<file path="src/rtl/io_bus_arbiter.sv">
// io_bus_arbiter: round-robin sharing of the core IO register bus between several masters
module io_bus_arbiter #(
    parameter int NUM_REQUESTERS = 2,
    parameter int READ_LATENCY   = 1
) (
    input  logic                         clk,
    input  logic                         reset_n,
    input  logic [NUM_REQUESTERS-1:0]    req,
    input  logic [NUM_REQUESTERS-1:0]    req_write,
    input  logic [32*NUM_REQUESTERS-1:0] req_address,
    input  logic [32*NUM_REQUESTERS-1:0] req_write_data,
    output logic [NUM_REQUESTERS-1:0]    req_ack,
    output logic [NUM_REQUESTERS-1:0]    req_read_valid,
    output logic [31:0]                  req_read_data,
    output logic                         io_write_en,
    output logic                         io_read_en,
    output logic [31:0]                  io_address,
    output logic [31:0]                  io_write_data,
    input  logic [31:0]                  io_read_data,
    output logic                         busy
);
    localparam int GW = $clog2(NUM_REQUESTERS);

    typedef enum logic [1:0] {IDLE, ISSUE, WAIT, DONE} state_t;

    state_t        state;
    logic [GW-1:0] last_grant, grant, sel, cand;
    logic          found;
    logic [1:0]    cnt;

    // first requesting master searching upward from the one after last_grant
    always_comb begin
        sel   = last_grant;
        found = 1'b0;
        cand  = '0;
        for (int i = 1; i <= NUM_REQUESTERS; i++) begin
            cand = GW'((int'(last_grant) + i) % NUM_REQUESTERS);
            if (!found && req[cand]) begin
                sel   = cand;
                found = 1'b1;
            end
        end
    end

    always_ff @(posedge clk or negedge reset_n) begin
        if (!reset_n) begin
            state          <= IDLE;
            last_grant     <= GW'(NUM_REQUESTERS - 1);
            grant          <= '0;
            cnt            <= '0;
            req_ack        <= '0;
            req_read_valid <= '0;
            req_read_data  <= '0;
            io_write_en    <= 1'b0;
            io_read_en     <= 1'b0;
            io_address     <= '0;
            io_write_data  <= '0;
            busy           <= 1'b0;
        end else begin
            req_ack        <= '0;
            req_read_valid <= '0;
            io_write_en    <= 1'b0;
            io_read_en     <= 1'b0;
            case (state)
                IDLE: if (found) begin
                    grant         <= sel;
                    last_grant    <= sel;
                    io_address    <= req_address[32*sel +: 32];
                    io_write_data <= req_write_data[32*sel +: 32];
                    io_write_en   <= req_write[sel];
                    io_read_en    <= !req_write[sel];
                    req_ack[sel]  <= req_write[sel];
                    busy          <= 1'b1;
                    state         <= ISSUE;
                end
                ISSUE: if (io_write_en) begin
                    busy  <= 1'b0;
                    state <= IDLE;
                end else begin
                    cnt   <= 2'(READ_LATENCY - 1);
                    state <= WAIT;
                end
                WAIT: if (cnt == 2'd0) begin
                    req_read_data         <= io_read_data;
                    req_ack[grant]        <= 1'b1;
                    req_read_valid[grant] <= 1'b1;
                    state                 <= DONE;
                end else begin
                    cnt <= cnt - 2'd1;
                end
                DONE: begin
                    busy  <= 1'b0;
                    state <= IDLE;
                end
            endcase
        end
    end
endmodule

</file>
<file path="config.mk">
export PLATFORM = asap7
export DESIGN_NAME = io_bus_arbiter
export DESIGN_NICKNAME = d
export VERILOG_FILES = /design/src/rtl/io_bus_arbiter.sv
export SDC_FILE = /design/constraint.sdc
export NUM_CORES = 1
export LEC_CHECK = 0
export CAP_MARGIN = 15
export CORE_UTILIZATION = 30
export CORNER = WC
export CTS_CLUSTER_DIAMETER = 25
export CTS_CLUSTER_SIZE = 16
export DETAILED_ROUTE_END_ITERATION = 8
export DONT_BUFFER_PORTS = 1
export SYNTH_ARGS = -nofsm -noshare
export SYNTH_HDL_FRONTEND = slang
export SYNTH_SLANG_ARGS = --single-unit
</file>
<file path="constraint.sdc">
# times in ps, capacitances in fF
create_clock -name clk -period 462 [get_ports clk]
set_clock_uncertainty 20 [all_clocks]
set_input_delay 92.4 -clock clk [delete_from_list [all_inputs] [get_ports clk]]
set_output_delay 92.4 -clock clk [all_outputs]
set_load 1 [all_outputs]
</file>
==> results of run 1 <==
==> power groups by stage <==
stage          clock [mW]  combinational [mW]  sequential (mW)
4_1_cts             0.130               0.597            0.459
6_report            0.125               0.592            0.459
3_3_place_gp            0               0.533            0.464
2_1_floorplan           0               0.525            0.455
5_1_grt             0.136               0.631            0.467
3_5_place_dp            0               0.536            0.464
==> area by class of cell <==
cell class	instances	area, µm²	share of cell area, %
flip-flops and latches	109	41.3	41.1
multi-input cells	348	32.1	32.0
repair buffers	153	11.9	11.8
inverters	109	4.78	4.76
tie cells	109	4.77	4.74
well taps	122	3.56	3.54
clock buffers	12	1.40	1.39
clock inverters	4	0.656	0.653
==> cells in the mapped netlist (2+ instances only) <==
| library cell | n | area [µm²] |
|---|---|---|
| AO21x2 | 18 | 1.84 |
| NAND2x1 | 65 | 5.69 |
| AND2x2 | 3 | 0.262 |
| BUFx6f | 13 | 1.90 |
| BUFx3 | 7 | 0.612 |
| NOR2x1 | 33 | 2.89 |
| BUFx2 | 17 | 1.24 |
| DFFASRHQNx1 | 109 | 41.3 |
| INVx1 | 108 | 4.72 |
| OR3x1 | 2 | 0.175 |
| AO21x1 | 82 | 7.17 |
| NAND2x2 | 2 | 0.292 |
| BUFx12f | 7 | 1.84 |
| AND3x1 | 67 | 5.86 |
| OA21x2 | 67 | 6.84 |
| AOI21x1 | 2 | 0.233 |
==> worst min-delay path: cells and delay by family <==
family          cells  cell delay (ps)
compound gates      2               40
buf+inv             1               31
==> per-stage QoR <==
step                      cell area, µm²  hold WS (ps)  worst slack, ps  util (%)  power, mW
after floorplan                     88.6          29.6             92.5         -      0.980
after global placement              88.4          48.8             47.8      32.2      0.997
after detailed placement            88.4          48.3             45.6      32.2       1.00
after CTS                            100        0.0324             32.1      36.4       1.19
after global routing                 101         0.780             12.9      36.6       1.23
final                                101          10.3             31.8      36.6       1.18
==> cell families after synthesis <==
group	count (synthesis)	share of synthesized area [%]
DFF	109	49.3
other	1	0.0522
AOI/OAI and AO/OA	172	19.6
buffers and inverters	153	12.4
and+or+nand+nor	176	18.7
==> state kept, by name (all words and copies together) (netlist names), 2 cells and up <==
signal	cells
cnt	2
io_address	32
io_write_data	32
req_ack	2
req_read_data	32
req_read_valid	2
state	2
==> routing by layer <==
metal | GRT usage, % | vias to the layer above | share of wire, %
M1 | - | 2275 | -
M3 | 12.8 | 449 | 44
M5 | 3.53 | 0 | 8.3
M7 | 0 | - | 0
M2 | 14.5 | 3255 | 35
M6 | 0 | 0 | 0
M4 | 3.32 | 177 | 13
==> path summary, 6_finish.rpt <==
| path | end | slack, ps | cells past startpoint |
|---|---|---|---|
| max | req_read_data[24] | 32 | 6 |
| max in group asynchronous | last_grant | 304 | 2 |
| max reg2reg | req_read_data[24] | 32 | 6 |
| min reg2reg | grant | 74 | 1 |
| min in group asynchronous | io_address[28] | 20 | 2 |
| min | last_grant | 10 | 3 |
==> impl_metrics.toml, run 1 <==
[cells_and_area]
drive_above_1_share_pct = 31.2
syn_to_final_growth_pct = 19.8
mostFrequentLayoutCells = "142 x BUFx2, 109 x DFFASRHQNx1, 109 x TIEHIx1"
fin_cells = 966
diodes = 0
num-fill-cells = 1322
nets = 1005
final_common_cell = "BUFx2"

[routing]
dr_wl_m4_um = 256
dr.pass1.iters = 4
wl_per_cell_um = 2.09
drt-total-wl_um = 2020
drc_errors = 0
drtIter0Drc = 198
wl_m2_um = 705
wl_m3_um = 889
via_count = 6156
avgViaCountPerCell = 6.37
final_antenna_net_count = 0

[sta]
grt_setup_unrepaired = "false"
worst_slew_pin_slew_ps = 232
relSlewSlack_pct = 27.5
tns_ps = 0
max_freq_ghz = 2.32
finalCriticalPeriod_ps = 430
period_share_pct = 93.1
setup_viol = 0
finalMaxSlewViolations = 0
finalHoldViolCount = 0

[outcome]
status = "finished clean"

[grt]
gr-usage-all-layers_pct = 6.88
overflow = 0
grt_pass1_wl_um = 3040
grt_max_degree = 110
first_global_vias = 6002

[logic_synthesis]
ys.flop_type = "DFFASRHQNx1"
yosys.cell_types.count = 25
netlist_instances = 611
ys_seq_area_share_pct = 49.3
ys_async_sr_fraction_pct = 100
yosysWarnings = 1
ys_ff_latch = 109
netlist_area_um2 = 83.9
avgSynthCellArea_um2 = 0.137

[power_and_ir_drop]
p_int_uw = 739
share_comb_of_total_power_pct = 50.4
p_per_area_nw_per_um2 = 11700
p_sw_share_pct = 37.1
pwr-share-seq_pct = 39.0
p_leak_nw = 867
power.switching_uw = 436
clkPwrFrac_pct = 10.6
vdd_drop_max_v = 0.00522

[setup_path]
path_cells = "INVx2 -> AND4x1 -> BUFx6f -> BUFx6f -> AO21x2 -> BUFx2"
worst_path_max_delay_cell = "DFFASRHQNx1"
crit_buf_inv = 4
cp-start-kind = "register"
crit_start = "state[1]"
critPathRequiredTime_ps = 516
critical_path_class = "reg -> reg"
end_kind = "register"
reg2reg_from = "state[1]"
cp.arrival_ps = 484
cpPeakStageDelay_ps = 124
crit_fanout = 29
cpMostUsedCell = "BUFx6f"
crit_family = "buffers and inverters"

[clock_tree]
clk_path_buf_depth = 2
cts_root_buf = "BUFx4"
numClockSinks = 109
cts_max_level = 3
holdBufCountCts = 130
cts_tree = "done"
post-cts-setup-buffers = 0
clk_latency_ps = 103
numCtsBuffers = 9
clkSlewWorstSetupHoldPaths_ps = 52

[placement]
place_inst = 814
io_buffer_count = 0
place_hpwl_um = 1420
gp_congestion = 0.553

[floorplanning]
die-width_um = 18.7
fp-row-count = 61
ios = 269
core_um2 = 275
dieArea_um2 = 350
die_height_um = 18.7
start_util_pct = 30.5

[worst_hold_path]
hp-class = "in -> reg"
hp-start = "req[0]"

[run]
cap_violations = 0
Power figures use the tool's default switching activity.
==> inputs of run 2 (changes only) <==
CORE_MARGIN = 2   (was default)
CTS_CLUSTER_DIAMETER = 20   (was 25)
==> run 2 against run 1 <==
Routed wire length increased by 13%. Sequential share of layout area barely moved. Critical endpoint is now req_ack[0]. Power rose by 0.48%.
==> impl_metrics.toml, run 2 (synthesized netlist as in run 1, its figures left out) <==
[outcome]
status = "finished clean"

[power_and_ir_drop]
pwr-share-seq_pct = 38.6
vdd_drop_max_v = 0.00505
p_per_area_nw_per_um2 = 11700
share_comb_of_total_power_pct = 50.8
p_int_uw = 728
clkPwrFrac_pct = 10.5
power.switching_uw = 452
p_sw_share_pct = 38.3
p_leak_nw = 863

[cells_and_area]
diodes = 0
reg.largest.list = "io_address: 32 flops, io_write_data: 32 flops, req_read_data: 32 flops"
nets = 1005
mostFrequentLayoutCells = "140 x BUFx2, 109 x DFFASRHQNx1, 109 x TIEHIx1"
final_common_cell = "BUFx2"
syn_to_final_growth_pct = 20.0
drive_above_1_share_pct = 31.2
num-fill-cells = 1327

[routing]
wl_per_cell_um = 2.36
drc_errors = 0
dr_wl_m4_um = 304
via_count = 6282
drtIter0Drc = 241
drt-total-wl_um = 2280
wl_m3_um = 1010
final_antenna_net_count = 0
top_layer = "M5"
dr.pass1.iters = 4
avgViaCountPerCell = 6.50
wl_m2_um = 748

[setup_path]
path_cells = "INVx2 -> AND4x1 -> BUFx5 -> AND2x4 -> AO21x2 -> BUFx2"
critical_path_class = "reg -> reg"
critPathRequiredTime_ps = 519
worst_path_max_delay_cell = "DFFASRHQNx1"
cp.arrival_ps = 496
crit_buf_inv = 3
crit_fanout = 38
cpPeakStageDelay_ps = 127
cp-start-kind = "register"
end_kind = "register"
crit_family = "buffers and inverters"

[clock_tree]
cts_max_level = 3
clk_path_buf_depth = 2
clkSlewWorstSetupHoldPaths_ps = 54
numCtsBuffers = 9
numClockSinks = 109
clk_latency_ps = 101
cts_root_buf = "BUFx4"
cts_tree = "done"

[grt]
first_global_vias = 5871
grt_pass1_wl_um = 3370
gr-usage-all-layers_pct = 6.17
grt_max_degree = 110
overflow = 0

[sta]
finalHoldViolCount = 0
relSlewSlack_pct = 16.8
finalMaxSlewViolations = 0
finalCriticalPeriod_ps = 439
period_share_pct = 95.0
whs_ps = 7.74
setup_viol = 0
tns_ps = 0
grt_setup_unrepaired = "false"
max_freq_ghz = 2.28
worst_slew_pin_slew_ps = 266

[floorplanning]
core_um2 = 274
dieArea_um2 = 429
die_height_um = 20.7
fp-row-count = 61
ios = 269
start_util_pct = 30.6
die-width_um = 20.7

[run]
cap_violations = 0

[placement]
io_buffer_count = 0
gp_congestion = 0.544
place_hpwl_um = 1630

[worst_hold_path]
hp-class = "in -> async"
==> run 2: changes by cell type in the layout (fill, tap and decap cells not counted), sizes merged <==
cell	change
BUF	-3
CKINVDC	+1
INV	+2
==> run 2: timing repair <==
action,in CTS,in global routing
setup buffers,0,0
hold endpoints to repair,210,3
hold buffers,135,3
==> run 2: final cells by class <==
cell class,count,area [µm²],area share [%]
flip-flops and latches,109,41.3,41.1
multi-input cells,348,32.1,31.9
well taps,122,3.56,3.54
clock inverters,7,1.27,1.26
repair buffers,153,11.9,11.8
tie cells,109,4.77,4.74
clock buffers,9,0.919,0.913
inverters,109,4.78,4.75
==> run 2: worst register-to-register path: stages, from the launching register on <==
cell         delay [ps]
DFFASRHQNx1         127
INVx2                30
AND4x1               56
BUFx5                75
AND2x4               58
AO21x2               24
BUFx2                25
==> run 2: power groups by stage <==
stage	combinational (mW)	clock, mW	sequential [mW]
final	0.601	0.124	0.456
after floorplan	0.525	0	0.455
after global routing	0.639	0.135	0.465
after global placement	0.542	0	0.462
after detailed placement	0.545	0	0.463
after CTS	0.608	0.128	0.457
==> run 2: path summary, 6_finish.rpt <==
check | from | endpoint | slack, ps | cells after the start
max | state[1] | req_ack[0] | 23 | 6
max reg2reg | state[1] | req_ack[0] | 23 | 6
min | reset_n | io_address[31] | 8 | 2
min reg2reg | grant | grant | 75 | 1
min in group clk | req_write[0] | io_read_en | 8 | 3
max in group asynchronous | reset_n | last_grant | 290 | 2
==> run 2: through the flow <==
stage	instances	area, µm²	power (mW)	util (%)	setup slack (ps)
3_3_place_gp	812	88.3	1.00	32.2	55.6
6_report	966	101	1.18	36.7	23.2
5_1_grt	966	101	1.24	36.7	9.76
4_1_cts	963	100	1.19	36.7	28.9
3_5_place_dp	812	88.3	1.01	32.2	51.7
2_1_floorplan	719	88.6	0.980	-	92.5
==> run 2: layer usage <==
layer  GRT usage, %  vias to the layer above
M1                -                     2275
M2             12.1                     3354
M3             11.5                      480
M4             3.36                      173
M5             3.65                        0
M6                0                        0
M7                0                        -
==> inputs of run 3 (changes only) <==
ABC_AREA = 1   (was default)
==> run 3 against run 2 <==
Worst hold slack better by 2.3 ps. Global-route usage rose by 0.66 points. Maximum frequency fell by 1.8%. Worst setup slack worse by 7.8 ps. Routed wire length up 17%. Synthesized area rose by 4.0%. Critical endpoint is now io_write_data[28]. Largest power group unchanged.
==> impl_metrics.toml, run 3 <==
[outcome]
status = "finished clean"

[routing]
dr.pass1.iters = 4
avgViaCountPerCell = 6.23
wl_per_cell_um = 2.27
drtIter0Drc = 150
drc_errors = 0
drt-total-wl_um = 2660
via_count = 7309
final_antenna_net_count = 0

[sta]
tns_ps = 0
finalMaxSlewViolations = 0
whs_ps = 10.0
period_share_pct = 96.7
worst_slew_pin_slew_ps = 241
max_freq_ghz = 2.24
relSlewSlack_pct = 24.7
grt_setup_unrepaired = "false"
setup_viol = 0
finalCriticalPeriod_ps = 447
finalHoldViolCount = 0

[cells_and_area]
design_area_um2 = 122
mostFrequentLayoutCells = "332 x BUFx2, 168 x OAI21x1, 111 x INVx1"
syn_to_final_growth_pct = 39.7
fin_cells = 1173
final_common_cell = "BUFx2"
drive_above_1_share_pct = 35.6
diodes = 0
reg.largest.list = "io_address: 32 flops, io_write_data: 32 flops, req_read_data: 32 flops"
nets = 1210

[grt]
grt_max_degree = 110
first_global_vias = 6200
grt_pass1_wl_um = 3710
overflow = 0
gr-usage-all-layers_pct = 6.83

[setup_path]
critical_path_class = "reg -> reg"
crit_fanout = 52
critPathRequiredTime_ps = 519
cp-start-kind = "register"
cp.arrival_ps = 504
end_kind = "register"

[worst_hold_path]
hp-class = "in -> reg"

[logic_synthesis]
yosysTopAreaCellShare_pct = 47.4
synth.top_cells.by_count = "168 x OAI21x1, 111 x INVx1, 109 x DFFASRHQNx1"
yosys.cell_types.count = 16
yosysMostFrequentCell = "OAI21x1"
ys_ff_latch = 109
ys_async_sr_fraction_pct = 100
ys.flop_type = "DFFASRHQNx1"
synthTopCellsByArea = "DFFASRHQNx1 47%, OAI21x1 22%, NAND2x1 10%, AOI21x1 9.0%, INVx1 5.6%"
avgSynthCellArea_um2 = 0.142
netlist_area_um2 = 87.2
yosys.area.top_type = "DFFASRHQNx1"
yosysWarnings = 1
netlist_instances = 613
ys_seq_area_share_pct = 47.4

[clock_tree]
cts_root_buf = "BUFx4"
cts_max_level = 3
cts_tree = "done"
numCtsBuffers = 9
clk_path_buf_depth = 2
clk_latency_ps = 103
clkSlewWorstSetupHoldPaths_ps = 54
numClockSinks = 109

[placement]
place_hpwl_um = 1900
place_inst = 829
io_buffer_count = 0
placed_area_um2 = 95.4
gp_congestion = 0.569

[power_and_ir_drop]
p_leak_nw = 1130
share_comb_of_total_power_pct = 56.4
p_per_area_nw_per_um2 = 10300
vdd_drop_max_v = 0.00298
pwr-share-seq_pct = 33.9
p_sw_share_pct = 44.6
p_int_uw = 694
power.switching_uw = 559
clkPwrFrac_pct = 9.7
total_power_mw = 1.25

[floorplanning]
dieArea_um2 = 443
ios = 269
fp-row-count = 62
die_height_um = 21.1
core_um2 = 284
die-width_um = 21.1
start_util_pct = 30.7

[run]
cap_violations = 0
run 3: cell types whose count changed after synthesis, moves of 11 or more:
cell / delta
BUFx2: +11
AO21x2: -18
AOI21x1: +65
BUFx6f: -13
NAND2x1: +39
NOR2x1: -29
AO21x1: -82
AND3x1: -67
OA21x2: -67
OAI21x1: +167
run 3: timing repair:
item	in CTS	in global routing
hold endpoints to repair	211	96
setup buffers	0	1
hold buffers	171	156
endpoints found under the setup margin	0	32
run 3: final cells by class:
type	instances	area, µm²
fill	1346	162
sequential	109	41.3
timing repair buffer	354	27.2
clock inverter	7	1.43
inverter	112	4.96
clock buffer	9	0.919
tap	124	3.62
tie	109	4.77
multi-input combinational	349	37.6
run 3: cell families after synthesis:
group,Yosys count,share of synthesized area (%)
AND/OR/NAND/NOR,113,11.6
flip-flops,109,47.4
buffers and inverters,154,9.45
other,1,0.0502
AO/OA/AOI/OAI,236,31.6
run 3: worst max-delay path, cell delays in order (launching register included):
cell and delay, ps:
DFFASRHQNx1 117, NAND2x1 32, OAI21x1 32, BUFx12 66, OAI21x1 39, OAI21x1 24
BUFx2 31
run 3: worst paths after layout:
kind	startpoint	end	slack (ps)	cells past startpoint
worst max-delay path	last_grant	io_write_data[28]	15	6
worst min-delay path	req_write_data[34]	io_write_data[2]	10	4
worst max register to register	last_grant	io_write_data[28]	15	6
worst min register to register	req_read_data[8]	req_read_data[8]	60	1
max in group asynchronous	reset_n	last_grant	298	2
min in group asynchronous	reset_n	io_write_data[1]	18	2
run 3: power groups by stage:
stage	Combinational [mW]	Sequential [mW]	Clock, mW
CTS	0.664	0.425	0.126
global route	0.754	0.431	0.133
detailed placement	0.576	0.432	0
global placement	0.572	0.430	0
finish	0.707	0.425	0.122
floorplan	0.490	0.426	0
run 3: metal layers:
| metal | vias up | GRT usage, % | wire [µm] |
|---|---|---|---|
| M7 | - | 0 | 0 |
| M6 | 0 | 0 | 0 |
| M5 | 2 | 3.96 | 224 |
| M4 | 193 | 4.27 | 366 |
| M3 | 564 | 12.1 | 1210 |
| M2 | 3870 | 13.7 | 860 |
| M1 | 2680 | - | - |
run 3: metrics by stage:
| step | setup slack (ps) | util [%] |
|---|---|---|
| finish | 15.4 | 42.9 |
| detailed placement | 45.0 | 33.6 |
| global placement | 47.2 | 33.6 |
| CTS | 9.30 | 38.8 |
| floorplan | 60.5 | - |
| global route | 0.116 | 42.9 |
